### config.mk
export PLATFORM = asap7
export DESIGN_NAME = instruction_loader_flat
export DESIGN_NICKNAME = d
export VERILOG_FILES = /design/src/rtl/instruction_loader_pkg.sv /design/src/rtl/instruction_loader_if.sv /design/src/rtl/instruction_loader.sv /design/src/flat_wrapper.sv
export SDC_FILE = /design/constraint.sdc
export NUM_CORES = 1
export LEC_CHECK = 0
export BUFFER_PORTS_ARGS = -buffer_cell BUFx2_ASAP7_75t_R
export CORE_ASPECT_RATIO = 0.9
export CORE_MARGIN = 1.2
export CORE_UTILIZATION = 30
export CORNER = TC
export DETAILED_ROUTE_END_ITERATION = 10
export PLACE_DENSITY = 0.55
export SYNTH_ARGS = -nofsm -noshare
export SYNTH_HDL_FRONTEND = slang
export SYNTH_SLANG_ARGS = --single-unit
### constraint.sdc
# times in ps, capacitances in fF
create_clock -name clk -period 360 [get_ports clk]
set_input_delay 36 -clock clk [delete_from_list [all_inputs] [get_ports clk]]
set_output_delay 36 -clock clk [all_outputs]
set_load 10 [all_outputs]
### src/rtl/instruction_loader_pkg.sv
// Shared definitions for the instruction loader.
// Holds the loader state encoding, the default memory geometry, the default
// end-of-program marker and the byte/word packing constants used when the
// UART byte stream is assembled into instruction words.
package instruction_loader_pkg;

  localparam int          LEN               = 32;
  localparam int          RAM_DEPTH_DEFAULT = 2048;
  localparam logic [31:0] HALT_WORD_DEFAULT = 32'hFFFF_FFFF;
  localparam int          BYTES_PER_WORD    = 4;
  localparam int          BYTE_W            = 8;

  typedef enum logic [1:0] {
    ST_IDLE    = 2'd0,
    ST_RECEIVE = 2'd1,
    ST_WRITE   = 2'd2,
    ST_DONE    = 2'd3
  } loader_state_e;

  // The processor must be held whenever a load is in progress.
  function automatic logic is_busy_state(input loader_state_e s);
    return (s == ST_RECEIVE) || (s == ST_WRITE);
  endfunction

endpackage

### src/rtl/instruction_loader_if.sv
// Bundle of the loader's control, UART-byte and memory-write signals.
//   in_start        : 1-cycle pulse arming a new load
//   in_rx_data      : byte from the UART receiver
//   in_rx_done      : 1-cycle strobe, in_rx_data valid
//   out_wr_enable   : 1-cycle instruction memory write strobe
//   out_wr_addr     : byte address of the write (multiple of 4)
//   out_wr_data     : assembled instruction word
//   out_word_count  : words written in the current/last load
//   out_busy        : load in progress, CPU held
//   out_load_done   : level, load finished
// The master modport is the environment (UART side, memory, CPU); the slave
// modport is the loader itself.
interface instruction_loader_if #(
  parameter int len = 32
);

  logic           in_start;
  logic [7:0]     in_rx_data;
  logic           in_rx_done;
  logic           out_wr_enable;
  logic [len-1:0] out_wr_addr;
  logic [len-1:0] out_wr_data;
  logic [len-1:0] out_word_count;
  logic           out_busy;
  logic           out_load_done;

  modport master (
    output in_start,
    output in_rx_data,
    output in_rx_done,
    input  out_wr_enable,
    input  out_wr_addr,
    input  out_wr_data,
    input  out_word_count,
    input  out_busy,
    input  out_load_done
  );

  modport slave (
    input  in_start,
    input  in_rx_data,
    input  in_rx_done,
    output out_wr_enable,
    output out_wr_addr,
    output out_wr_data,
    output out_word_count,
    output out_busy,
    output out_load_done
  );

endinterface

### src/rtl/instruction_loader.sv
// Writer side of the instruction memory.
// Assembles the UART byte stream (first byte = MSB) into len-bit words and
// writes them in order into the instruction RAM starting at byte address 0.
// Loading stops after the HALT_WORD has been written or after the last RAM
// word has been filled.
// Ports:
//   clk    : system clock, all logic on posedge
//   reset  : synchronous, active-high; clears state and all outputs
//   bus    : instruction_loader_if.slave (start/rx inputs, write-port and
//            status outputs; see the interface file)
// All outputs are registered and aligned with the FSM state: the write strobe
// is high exactly while the FSM sits in WRITE.
module instruction_loader
  import instruction_loader_pkg::*;
#(
  parameter int             len       = LEN,
  parameter int             RAM_DEPTH = RAM_DEPTH_DEFAULT,
  parameter logic [len-1:0] HALT_WORD = len'(HALT_WORD_DEFAULT)
) (
  input  logic                 clk,
  input  logic                 reset,
  instruction_loader_if.slave  bus
);

  localparam int             IDX_W     = (RAM_DEPTH > 1) ? $clog2(RAM_DEPTH) : 1;
  localparam logic [IDX_W-1:0] LAST_IDX = IDX_W'(RAM_DEPTH - 1);
  localparam logic [1:0]     LAST_BYTE = 2'(BYTES_PER_WORD - 1);
  localparam int             ADDR_SHIFT = $clog2(BYTES_PER_WORD);

  loader_state_e    state_q, state_d;
  logic [1:0]       byte_cnt_q, byte_cnt_d;
  logic [len-1:0]   shift_q, shift_d;
  logic [IDX_W-1:0] word_idx_q, word_idx_d;
  logic             wr_enable_q, wr_enable_d;
  logic [len-1:0]   wr_addr_q, wr_addr_d;
  logic [len-1:0]   wr_data_q, wr_data_d;
  logic [len-1:0]   word_count_q, word_count_d;
  logic             busy_q, busy_d;
  logic             load_done_q, load_done_d;

  logic             last_byte;
  logic             load_end;

  // The 4th byte of a word is the one accepted while the counter reads 3.
  assign last_byte = bus.in_rx_done && (byte_cnt_q == LAST_BYTE);

  // A load ends once the word just written is the marker or fills the RAM.
  assign load_end = (wr_data_q == HALT_WORD) || (word_idx_q == LAST_IDX);

  // State register.
  always_ff @(posedge clk) begin
    if (reset) begin
      state_q <= ST_IDLE;
    end else begin
      state_q <= state_d;
    end
  end

  // Next-state logic; in_start is only honoured in IDLE and DONE.
  always_comb begin
    state_d = state_q;
    unique case (state_q)
      ST_IDLE:    if (bus.in_start) state_d = ST_RECEIVE;
      ST_RECEIVE: if (last_byte)    state_d = ST_WRITE;
      ST_WRITE:   state_d = load_end ? ST_DONE : ST_RECEIVE;
      ST_DONE:    if (bus.in_start) state_d = ST_RECEIVE;
      default:    state_d = ST_IDLE;
    endcase
  end

  // Byte assembler, word index and the write-port values. The write data,
  // address and count are computed on the 4th byte so they are already in
  // their registers during the WRITE cycle, and then held afterwards.
  always_comb begin
    byte_cnt_d   = byte_cnt_q;
    shift_d      = shift_q;
    word_idx_d   = word_idx_q;
    wr_addr_d    = wr_addr_q;
    wr_data_d    = wr_data_q;
    word_count_d = word_count_q;
    unique case (state_q)
      ST_IDLE, ST_DONE: begin
        if (bus.in_start) begin
          byte_cnt_d   = '0;
          word_idx_d   = '0;
          word_count_d = '0;
        end
      end
      ST_RECEIVE: begin
        if (bus.in_rx_done) begin
          shift_d    = {shift_q[len-BYTE_W-1:0], bus.in_rx_data};
          byte_cnt_d = byte_cnt_q + 2'd1;
          if (byte_cnt_q == LAST_BYTE) begin
            wr_data_d    = shift_d;
            wr_addr_d    = len'(word_idx_q) << ADDR_SHIFT;
            word_count_d = word_count_q + len'(1);
          end
        end
      end
      ST_WRITE: begin
        // A byte arriving during the write cycle is the first byte of the
        // next word, so it must be captured here rather than dropped.
        if (!load_end) begin
          word_idx_d = word_idx_q + IDX_W'(1);
          if (bus.in_rx_done) begin
            shift_d    = {shift_q[len-BYTE_W-1:0], bus.in_rx_data};
            byte_cnt_d = 2'd1;
          end
        end
      end
      default: begin
        byte_cnt_d = '0;
      end
    endcase
  end

  // Status outputs follow the state being entered so that, once registered,
  // they line up with the state itself.
  always_comb begin
    wr_enable_d = (state_d == ST_WRITE);
    busy_d      = is_busy_state(state_d);
    load_done_d = (state_d == ST_DONE);
  end

  // Datapath and output registers.
  always_ff @(posedge clk) begin
    if (reset) begin
      byte_cnt_q   <= '0;
      shift_q      <= '0;
      word_idx_q   <= '0;
      wr_enable_q  <= 1'b0;
      wr_addr_q    <= '0;
      wr_data_q    <= '0;
      word_count_q <= '0;
      busy_q       <= 1'b0;
      load_done_q  <= 1'b0;
    end else begin
      byte_cnt_q   <= byte_cnt_d;
      shift_q      <= shift_d;
      word_idx_q   <= word_idx_d;
      wr_enable_q  <= wr_enable_d;
      wr_addr_q    <= wr_addr_d;
      wr_data_q    <= wr_data_d;
      word_count_q <= word_count_d;
      busy_q       <= busy_d;
      load_done_q  <= load_done_d;
    end
  end

  assign bus.out_wr_enable  = wr_enable_q;
  assign bus.out_wr_addr    = wr_addr_q;
  assign bus.out_wr_data    = wr_data_q;
  assign bus.out_word_count = word_count_q;
  assign bus.out_busy       = busy_q;
  assign bus.out_load_done  = load_done_q;

endmodule
### src/flat_wrapper.sv
// flat-port wrapper written by rule: the top's interface ports become plain ports
module instruction_loader_flat import instruction_loader_pkg::*;
#(
  parameter int             len       = LEN,
  parameter int             RAM_DEPTH = RAM_DEPTH_DEFAULT,
  parameter logic [len-1:0] HALT_WORD = len'(HALT_WORD_DEFAULT)
)
  (clk, reset, bus_in_start, bus_in_rx_data, bus_in_rx_done, bus_out_wr_enable, bus_out_wr_addr, bus_out_wr_data, bus_out_word_count, bus_out_busy, bus_out_load_done);
  instruction_loader_if #(.len(len)) bus_i ();
  input  logic clk;
  input  logic reset;
  input wire logic [$bits(bus_i.in_start)-1:0] bus_in_start;
  input wire logic [$bits(bus_i.in_rx_data)-1:0] bus_in_rx_data;
  input wire logic [$bits(bus_i.in_rx_done)-1:0] bus_in_rx_done;
  output wire logic [$bits(bus_i.out_wr_enable)-1:0] bus_out_wr_enable;
  output wire logic [$bits(bus_i.out_wr_addr)-1:0] bus_out_wr_addr;
  output wire logic [$bits(bus_i.out_wr_data)-1:0] bus_out_wr_data;
  output wire logic [$bits(bus_i.out_word_count)-1:0] bus_out_word_count;
  output wire logic [$bits(bus_i.out_busy)-1:0] bus_out_busy;
  output wire logic [$bits(bus_i.out_load_done)-1:0] bus_out_load_done;
  assign bus_i.in_start = bus_in_start;
  assign bus_i.in_rx_data = bus_in_rx_data;
  assign bus_i.in_rx_done = bus_in_rx_done;
  assign bus_out_wr_enable = bus_i.out_wr_enable;
  assign bus_out_wr_addr = bus_i.out_wr_addr;
  assign bus_out_wr_data = bus_i.out_wr_data;
  assign bus_out_word_count = bus_i.out_word_count;
  assign bus_out_busy = bus_i.out_busy;
  assign bus_out_load_done = bus_i.out_load_done;
  instruction_loader #(.len(len), .RAM_DEPTH(RAM_DEPTH), .HALT_WORD(HALT_WORD)) u_core (.clk(clk), .reset(reset), .bus(bus_i));
endmodule
Word level (Yosys, flattened, before mapping):

Cells that the tools add are included.

* $add $sub $neg: 3
* eq/ne operators: 14
* multiplexer cells: 19
* reductions and logical operators: 13

Operators with widths (number)
* $mux W32: 5
* $pmux W32 S2: 2
* $add A32 B1 Y32 const B: 1
* $eq A32 B32 Y1 const B: 1
* $mux W11: 2
* $pmux W11 S2: 1
* $mux W2: 7
* $pmux W2 S3: 2
* $add A11 B1 Y11 const B: 1
* $eq A11 B11 Y1 const B: 1
* $eq A2 B2 Y1 const B: 5
* $reduce_and A4 Y1: 2
* $ne A2 B2 Y1 const B: 3
* $reduce_and A3 Y1: 2
* $reduce_bool A2 Y1: 3
* $eq A2 B1 Y1 const B: 2
* $ne A2 B1 Y1 const B: 2
* $add A2 B1 Y2 const B: 1
* $logic_not A2 Y1: 1
* $logic_or A1 B1 Y1: 2
* $reduce_and A2 Y1: 1
* $reduce_or A2 Y1: 1
* $logic_and A1 B1 Y1: 1

* register bits after elaboration: 125
* output and inout port bits: 99
* word-level logic and storage cells: 59
* input port bits: 12

Longest topological paths before layout:

Gate-level depths: netlist (run 1).

* depth after elaboration: 6
* gate-level depth with buffers: 9
* mapped depth without buffers: 6

Worst setup path after synthesis (run 1):

OpenSTA, ideal clock, no wires.

* path kind: register to register
* start point: reg u_core.word_count_q[8] (netlist: u_core.bus.out_word_count[8])
* end point: reg u_core.word_count_q[30] (netlist: u_core.bus.out_word_count[30])
* path slack: 0.6 ps
* buffers on the path: 1
* required time: 339.8 ps
* stages on the path, launching flop included: 8
* clock period less this slack: 359.4 ps
* arrival: 339.2 ps
* library setup time: 20.2 ps
* cell sequence: DFFHQNx1 -> OR4x1 -> OR4x1 -> OR5x1 -> OR4x1 -> BUFx6f -> OAI21x1 -> AND3x2

* cells in the longest elaborated chain, start to end: 4

Ends and longest elaborated chain
* from (decl): RTL line instruction_loader.sv:37 `logic [len-1:0] word_count_q, word_count_d;`
* from (signal assigned): RTL line instruction_loader.sv:144 `word_count_q <= word_count_d;`
* $add A32 B1 Y32: RTL line instruction_loader.sv:96 `word_count_d = word_count_q + len'(1);`
* $mux W32: RTL line instruction_loader.sv:93 `if (byte_cnt_q == LAST_BYTE) begin`
* $mux W32: RTL line instruction_loader.sv:90 `if (bus.in_rx_done) begin`
* $pmux W32 S2: RTL line instruction_loader.sv:81 `unique case (state_q)`

Every way passes these cells. The select of a mux whose other input is x is not followed.
A chain may end at the register's enable or synchronous reset.

Worst setup path after layout (run 1):

* start point: reg u_core.word_count_q[9] (netlist: u_core.bus.out_word_count[9])
* end point: reg u_core.word_count_q[30] (netlist: u_core.bus.out_word_count[30])

The elaborated chain is that of the path after synthesis.

==> results of run 1 <==
## registers in the layout, summed over array words and instances (netlist names)
signal,count
u_core.bus.out_busy,1
u_core.bus.out_load_done,1
u_core.bus.out_word_count,32
u_core.bus.out_wr_addr,11
u_core.bus.out_wr_data,32
u_core.bus.out_wr_enable,1
u_core.byte_cnt_q,2
u_core.shift_q,24
u_core.state_q,2
u_core.word_idx_q,11
## critical path, stage by stage (launching register included)
cell and delay (ps):
DFFHQNx1 58, OR4x1 51, OR4x1 53, OR5x1 60
OR4x1 44, BUFx6f 26, OAI21x1 15, AND3x2 28
## through the flow
stage               instances  total power [W]  setup WS [ps]  cell area [µm²]  hold WS, ps
global route              836        0.0009806         0.1107            92.71       0.2537
finish                    836        0.0009601          6.469            92.71        2.621
global placement          789        0.0004718          14.91            85.63        55.32
CTS                       831        0.0009637          10.45            92.35        1.018
detailed placement        789        0.0004721          10.29            85.63        55.28
floorplan                 624        0.0004683         0.6200            77.92        48.14
## final timing paths
| check | startpoint | endpoint | cells past startpoint |
|---|---|---|---|
| setup / recovery | u_core.bus.out_word_count[9] | u_core.bus.out_word_count[30] | 7 |
| hold / removal | reset | u_core.word_idx_q[10] | 3 |
| setup reg to reg | u_core.bus.out_word_count[9] | u_core.bus.out_word_count[30] | 7 |
| hold reg to reg | u_core.shift_q[19] | u_core.shift_q[19] | 1 |
## area by class of cell
type / count / area [µm²]
timing repair buffer: 128 / 9.914
multi-input combinational: 339 / 34.67
clock buffer: 26 / 5.424
tie: 21 / 0.9185
fill: 1220 / 157.5
inverter: 89 / 3.893
tap: 110 / 3.208
sequential: 117 / 34.12
clock inverter: 6 / 0.5686
## cells in the mapped netlist, drive strengths merged
library cell,count
AO221,3
AND3,25
AO21,24
AOI211,1
OAI21,22
OR3,27
BUF,58
NAND3,1
INV,89
TIELO,1
OR5,7
AND4,2
OA211,55
NOR3,1
NOR2,11
OR4,24
DFFHQN,117
AO32,3
OA21,14
AOI21,20
XNOR2,12
NAND2,52
OR2,21
AND2,14
## cell families after synthesis
kind of cell | synth area share
other cells | 0.0005678
compound gates | 0.2051
simple gates | 0.2199
flops | 0.4428
xor+xnor | 0.02498
buf+inv | 0.1065
## what timing repair did
item / CTS / global route
hold buffers: 10 / 5
hold endpoints to repair: 12 / 5
endpoints found under the setup margin: 0 / 1
## power breakdown
group	total [W]	internal, W	switching [W]
registers	0.000406	0.000397	0.00000858
logic	0.0000569	0.0000186	0.0000383
clock network	0.000497	0.000322	0.000175
## per-layer routing
layer  up-vias  part of all wire  wire length (µm)
M1        2209                 -                 -
M2        2919              0.43               704
M3         271              0.45               740
M4          63             0.093               154
M5           0             0.033                54
M6           0                 0                 0
M7           -                 0                 0
==> impl_metrics.csv, run 1 <==
group,metric,value,unit
detailed_routing,ant_nets,0,
timing,grt_setup_unrepaired,"false",
cts,cts_root_buf,"BUFx4",
detailed_routing,routed_wire_length_per_instance,1.977,µm
worst_setup_path,worstPathArrival,421,ps
timing,max_freq,2829,MHz
detailed_routing,vias_per_cell,6.533,
detailed_routing,drt_iter0_markers,185,
worst_setup_path,critPathMaxFanout,13,
detailed_routing,firstDrtPassIters,3,
detailed_routing,num_vias,5462,
worst_setup_path,end_kind,"flip-flop",
layout,layout_common_cells,"117 x DFFHQNx1, 107 x BUFx2, 89 x INVx1",
power,power_density,10360,nW/µm²
worst_setup_path,critPathLaunchType,"flip-flop",
timing,worst_slew_pin_slew,131.2,ps
floorplan,ios,111,
global_routing,grt-busiest-layer,"M2",
global_routing,grt_pass1_vias,5171,
worst_setup_path,path_class,"reg2reg",
status,status,"finished clean",
synthesis,yosys-top-cells-area,"DFFHQNx1 44%, OA211x2 8.3%, NAND2x1 5.9%, BUFx2 5.3%, INVx1 5.1%",
layout,insertedDiodeCount,0,
floorplan,die-area,339.6,µm²
floorplan,start_util,0.3079,
min_path,hold_path_class,"in2reg",
global_routing,grt_max_degree,67,
global_routing,grt_use_total,0.05963,
layout,drive_gt1_frac,0.3829,
layout,syn_to_final_growth,20.34,%
cts,cts_resized,0,
cts,clk_pin_slew,16,ps
place,hpwl,1211,µm
global_routing,grt_pass1_wl,2557,µm
global_routing,grt_use_m4,0.02895,
layout,final_common_cell,"DFFHQNx1",
detailed_routing,drc,0,
flow_run,drv_cap,0,
cts,post-cts-setup-buffers,0,
timing,max-slew-margin-rel,0.5898,
timing,setup_viol,0,
cts,cts_sinks,117,
power,ir_drop,3.544,mV
timing,fin_crit,353.5,ps
timing,skew,8.567,ps
synthesis,synth_top_area_frac,0.4428,
global_routing,use_m3,0.1074,
cts,htreeDepth,4,
layout,fin_nets,725,
synthesis,yosys.area.top_type,"DFFHQNx1",
synthesis,ys_warn_count,1,
timing,hold_viol_final,0,
floorplan,rows,55,
worst_setup_path,cp_data_required_time,428,ps
synthesis,synthesis.area,77.04,µm²
place,io_buffers,89,
synthesis,synth_cells,604,
cts,cts_tree,"built",
floorplan,die_h,17.60,µm
synthesis,avgSynthCellArea,0.1276,µm²
synthesis,synthDistinctLibCells,27,
floorplan,core,250.2,µm²
layout,post-route-util,0.3706,
power,p_leak,92.68,nW
global_routing,grt-ovfl-total,0,
worst_setup_path,reg2reg_slack,6,ps
cts,cts_buffers,17,
place,place_congestion,0.5255,
synthesis,synth_seq_cells,117,
timing,drv_slew,0,
cts,clock_latency,87,ps
cts,clockBufferDepth,2,
detailed_routing,wl,1653,µm
synthesis,seq_area_frac_synth,0.4428,
timing,fin_crit_sh,0.9820,
floorplan,die_w,19.29,µm
timing,fin_setup_tns,0,ps
global_routing,grt.m2_usage,0.1388,
Power figures use the tool's default switching activity.
==> inputs of run 2 (changes only) <==
Settings changed: RECOVER_POWER set to 25.
==> run 2 against run 1 <==
Against the previous run:
- clock skew barely moved
- flip-flop and latch count unchanged
- worst setup slack hardly changed
- global-route usage unchanged
- design area about the same
- utilization is essentially flat
- cell count did not move
- critical path depth did not move
- largest cell class unchanged
- largest power group unchanged
- highest routed layer unchanged
==> impl_metrics.csv, run 2 (synthesis gave the netlist of run 1 again) <==
group,metric,value,unit
status,status,"finished clean",
detailed_routing,ant_nets,0,
global_routing,grt_pass1_wl,2557,µm
timing,worst_slew_pin_slew,131.2,ps
timing,hold_viol_final,0,
cts,cts_sinks,117,
min_path,hold_depth,3,
global_routing,grt_use_total,0.05963,
detailed_routing,wl,1654,µm
cts,clk_pin_slew,16,ps
place,io_buffers,89,
layout,syn_to_final_growth,20.33,%
worst_setup_path,rr_worst_depth,7,
timing,fin_crit_sh,0.9820,
floorplan,start_util,0.3079,
floorplan,die_w,19.29,µm
layout,seqCellArea,34.12,µm²
worst_setup_path,path_class,"reg2reg",
layout,fin_nets,725,
layout,insertedDiodeCount,0,
detailed_routing,vias_per_cell,6.541,
floorplan,die-area,339.6,µm²
worst_setup_path,end_kind,"flip-flop",
layout,final_common_cell,"DFFHQNx1",
timing,fin_crit,353.5,ps
timing,setup_viol,0,
layout,n_fill_cell,1221,
cts,htreeDepth,4,
timing,drv_slew,0,
layout,multi_input_area,34.67,µm²
layout,layout_common_cells,"117 x DFFHQNx1, 108 x BUFx2, 89 x INVx1",
power,finalPower,0.0009600,W
place,place_congestion,0.5255,
cts,cts_buffers,17,
min_path,hold_path_class,"in2reg",
detailed_routing,firstDrtPassIters,3,
timing,max_freq,2829,MHz
timing,max-slew-margin-rel,0.5898,
detailed_routing,routed_wire_length_per_instance,1.978,µm
layout,drive_gt1_frac,0.3829,
worst_setup_path,critPathMaxFanout,13,
cts,cts_root_buf,"BUFx4",
global_routing,grt-ovfl-total,0,
cts,clock_latency,87,ps
worst_setup_path,critPathLaunchType,"flip-flop",
detailed_routing,num_vias,5468,
power,power_density,10360,nW/µm²
power,ir_drop,3.544,mV
worst_setup_path,cp_data_required_time,428,ps
place,hpwl,1211,µm
power,p_leak,92.61,nW
floorplan,die_h,17.60,µm
timing,skew,8.566,ps
cts,cts_resized,0,
worst_setup_path,worstPathArrival,421,ps
detailed_routing,drt_iter0_markers,185,
cts,cts_tree,"built",
detailed_routing,drc,0,
floorplan,rows,55,
timing,grt_setup_unrepaired,"false",
floorplan,ios,111,
cts,clockBufferDepth,2,
floorplan,core,250.2,µm²
global_routing,grt_max_degree,67,
global_routing,grt_pass1_vias,5171,
timing,fin_setup_tns,0,ps
flow_run,drv_cap,0,
==> run 2: cell types whose count changed in the layout (fill, tap and decap cells not counted) <==
cell / previous run / this run
BUFx3: 20 / 19
BUFx2: 107 / 108
==> run 2: path summary, 6_finish.rpt <==
path | start | to | slack [ps]
min | reset | u_core.word_idx_q[10] | 3
max | u_core.bus.out_word_count[9] | u_core.bus.out_word_count[30] | 6
min reg2reg | u_core.shift_q[19] | u_core.shift_q[19] | 55
max reg2reg | u_core.bus.out_word_count[9] | u_core.bus.out_word_count[30] | 6
==> run 2: power by group <==
group          internal (W)  total [W]  switching [W]
clock              0.000322   0.000497       0.000175
sequential         0.000397   0.000406     0.00000858
combinational     0.0000186  0.0000569      0.0000383
total              0.000738   0.000960       0.000222
==> run 2: layout make-up <==
| cell class | count | area share |
|---|---|---|
| multi-input combinational | 339 | 0.3740 |
| clock inverter | 6 | 0.006134 |
| tie | 21 | 0.009909 |
| timing repair buffer | 128 | 0.1068 |
| clock buffer | 26 | 0.05851 |
| inverter | 89 | 0.04199 |
| tap | 110 | 0.03460 |
| sequential | 117 | 0.3680 |
==> run 2: what timing repair did <==
item,in CTS,in global routing
hold buffers,10,5
endpoints found under the setup margin,0,1
setup buffers,0,0
hold endpoints to repair,12,5
==> run 2: critical path, stage by stage (launching register included) <==
cell and delay (ps):
DFFHQNx1 58, OR4x1 51, OR4x1 53, OR5x1 60
OR4x1 44, BUFx6f 26, OAI21x1 15, AND3x2 28
==> run 2: layer usage <==
layer  global-route usage  routed length, µm  up-vias
M7                      0                  0        -
M6                      0                  0        0
M5                0.01862                 54        0
M4                0.02895                154       63
M3                 0.1074                741      272
M2                 0.1388                704     2924
M1                      -                  -     2209
==> run 2: through the flow <==
step | setup slack (ps) | utilization | instance area (µm²) | hold WS, ps | instances
after floorplan | 0.6200 | - | 77.92 | 48.14 | 624
after global placement | 14.91 | 0.3422 | 85.63 | 55.32 | 789
after detailed placement | 10.29 | 0.3422 | 85.63 | 55.28 | 789
after CTS | 10.45 | 0.3691 | 92.35 | 1.018 | 831
after global routing | 0.1107 | 0.3705 | 92.70 | 0.2537 | 836
final | 6.470 | 0.3705 | 92.70 | 2.622 | 836
==> inputs of run 3 (changes only) <==
Settings changed: BUFFER_PORTS_ARGS -buffer_cell BUFx2_ASAP7_75t_R to -buffer_cell BUFx3_ASAP7_75t_R.
Clock period 360 ps to 310 ps, I/O delays scaled along.
==> run 3 against run 2 <==
Against the previous run:
- design area increased by 5.5%
- die area unchanged
- critical path depth stayed put
- first-iteration DRC count shrank 44%
- sequential power increased by 16%
- the run now ends with negative setup slack unresolved
- maximum frequency up 8.8%
- utilization increased by 2.0 points
- clock skew is 3.3 ps lower
- flip-flop and latch count unchanged
- non-clock buffer count is 32 higher
- clock-buffer cell count shrank 1
==> impl_metrics.csv, run 3 (synthesis gave the netlist of run 1 again) <==
group,metric,value,unit
detailed_routing,wl_m4,153,µm
cts,cts_buffers,17,
min_path,hold_depth,4,
power,p_leak,103.9,nW
detailed_routing,firstDrtPassIters,3,
floorplan,die_h,17.60,µm
floorplan,ios,111,
cts,clock_latency,83,ps
timing,grt_setup_unrepaired,"true",
power,finalPower,0.001169,W
detailed_routing,drc,0,
cts,clk_pin_slew,15,ps
cts,cts_root_buf,"BUFx4",
power,power_density,11960,nW/µm²
floorplan,rows,55,
detailed_routing,ant_nets,0,
worst_setup_path,r2r_end,"u_core.bus.out_word_count[30]",
cts,cts_tree,"built",
detailed_routing,num_vias,5616,
worst_setup_path,critPathLaunchType,"flip-flop",
layout,insertedDiodeCount,0,
floorplan,start_util,0.3079,
floorplan,core,250.2,µm²
global_routing,grt_pass1_vias,5285,
timing,max-slew-margin-rel,0.4861,
worst_setup_path,end_kind,"flip-flop",
global_routing,grt_use_total,0.06055,
global_routing,grt.m2_usage,0.1368,
timing,fin_crit_sh,1.048,
floorplan,die_w,19.29,µm
layout,layout_common_cells,"117 x DFFHQNx1, 98 x BUFx3, 88 x INVx1",
timing,worst_slew_pin_slew,164.5,ps
detailed_routing,routed_wire_length_per_instance,1.925,µm
timing,skew,5.273,ps
status,status,"finished, violations left",
timing,fin_crit,325.0,ps
timing,max_freq,3077,MHz
layout,drive_gt1_frac,0.4129,
status,violations,"negative setup slack",
detailed_routing,wl_m2,696,µm
min_path,min_from,"bus_in_rx_done",
global_routing,grt_use_m4,0.03045,
timing,worst_slack,-15.00,ps
worst_setup_path,startpoint,"u_core.bus.out_word_count[10]",
cts,clockBufferDepth,2,
timing,hold_viol_final,0,
cts,htreeDepth,4,
power,ir_drop,4.045,mV
timing,setup_viol,9,
min_path,whs_endpoint,"u_core.byte_cnt_q[0]",
global_routing,use_m3,0.1128,
global_routing,grt_pass1_wl,2617,µm
worst_setup_path,r2r-start,"u_core.bus.out_word_count[10]",
worst_setup_path,reg2reg_slack,-15,ps
layout,syn_to_final_growth,26.91,%
cts,cts_sinks,117,
worst_setup_path,path_class,"reg2reg",
worst_setup_path,critPathMaxFanout,13,
global_routing,grt-ovfl-total,0,
timing,fin_setup_tns,-99.53,ps
timing,drv_slew,0,
floorplan,die-area,339.6,µm²
detailed_routing,wl_m3,771,µm
place,hpwl,1214,µm
worst_setup_path,cp_data_required_time,379,ps
place,place_congestion,0.5466,
detailed_routing,drt_iter0_markers,103,
detailed_routing,vias_per_cell,6.470,
global_routing,grt_max_degree,68,
detailed_routing,wl,1671,µm
worst_setup_path,worstPathArrival,394,ps
flow_run,drv_cap,0,
global_routing,grt-busiest-layer,"M2",
place,io_buffers,89,
layout,final_common_cell,"DFFHQNx1",
worst_setup_path,rr_worst_depth,7,
layout,fin_nets,757,
min_path,hold_path_class,"in2reg",
run 3: cell types whose count changed in the layout (fill, tap and decap cells not counted), sizes merged:
cell / change
CKINVDC: +2
BUF: +31
INV: -1
run 3: critical path, cell delays in order (launching register included):
cell      delay, ps
DFFHQNx1         53
OR4x1            50
OR4x1            41
OR5x1            52
OR4x1            43
BUFx6f           25
OAI21x1          14
AND3x2           29
run 3: layout make-up:
class	count	area (µm²)
Fill cell	1221	152.4
Multi-Input combinational cell	339	34.90
Sequential cell	117	34.12
Timing Repair Buffer	160	13.75
Clock buffer	25	5.847
Inverter	89	3.907
Tap cell	110	3.208
Clock inverter	7	1.123
Tie cell	21	0.9185
run 3: timing repair:
action / in CTS / in global routing
gates cloned: 0 / 1
endpoints found under the hold margin: 27 / 0
setup endpoints to repair: 15 / 22
resized for setup: 2 / 2
pin swaps: 3 / 9
hold buffers: 23 / 0
setup buffers: 3 / 3
run 3: metrics by stage:
step | instance area, µm² | setup WS, ps | hold WS [ps] | std cells | utilization
finish | 97.77 | -15.00 | 10.44 | 868 | 0.3908
global route | 97.77 | -23.46 | 4.920 | 868 | 0.3908
CTS | 97.80 | -14.36 | 6.802 | 864 | 0.3909
detailed placement | 88.68 | -31.33 | 55.24 | 806 | 0.3544
global placement | 88.68 | -29.31 | 54.67 | 806 | 0.3544
floorplan | 78.29 | -47.13 | 43.14 | 624 | -
run 3: worst max-delay path by stage:
stage                                         end  cells after the start
floorplan           u_core.bus.out_word_count[30]                      7
global placement    u_core.bus.out_word_count[30]                      7
detailed placement  u_core.bus.out_word_count[30]                      7
CTS                 u_core.bus.out_word_count[30]                      7
global route        u_core.bus.out_word_count[30]                      7
finish              u_core.bus.out_word_count[30]                      7
run 3: routing by layer:
layer,vias to the layer above,share of wire
M1,2272,-
M7,-,0
M5,0,0.030
M2,2993,0.42
M4,77,0.092
M6,0,0
M3,274,0.46
run 3: power by group:
part           internal (W)  switching, W  leakage (nW)   total, W
registers          0.000461    0.00000995          25.8   0.000471
logic             0.0000254     0.0000462          68.3  0.0000716
clock network      0.000413      0.000213          9.83   0.000626
total              0.000900      0.000269           104    0.00117
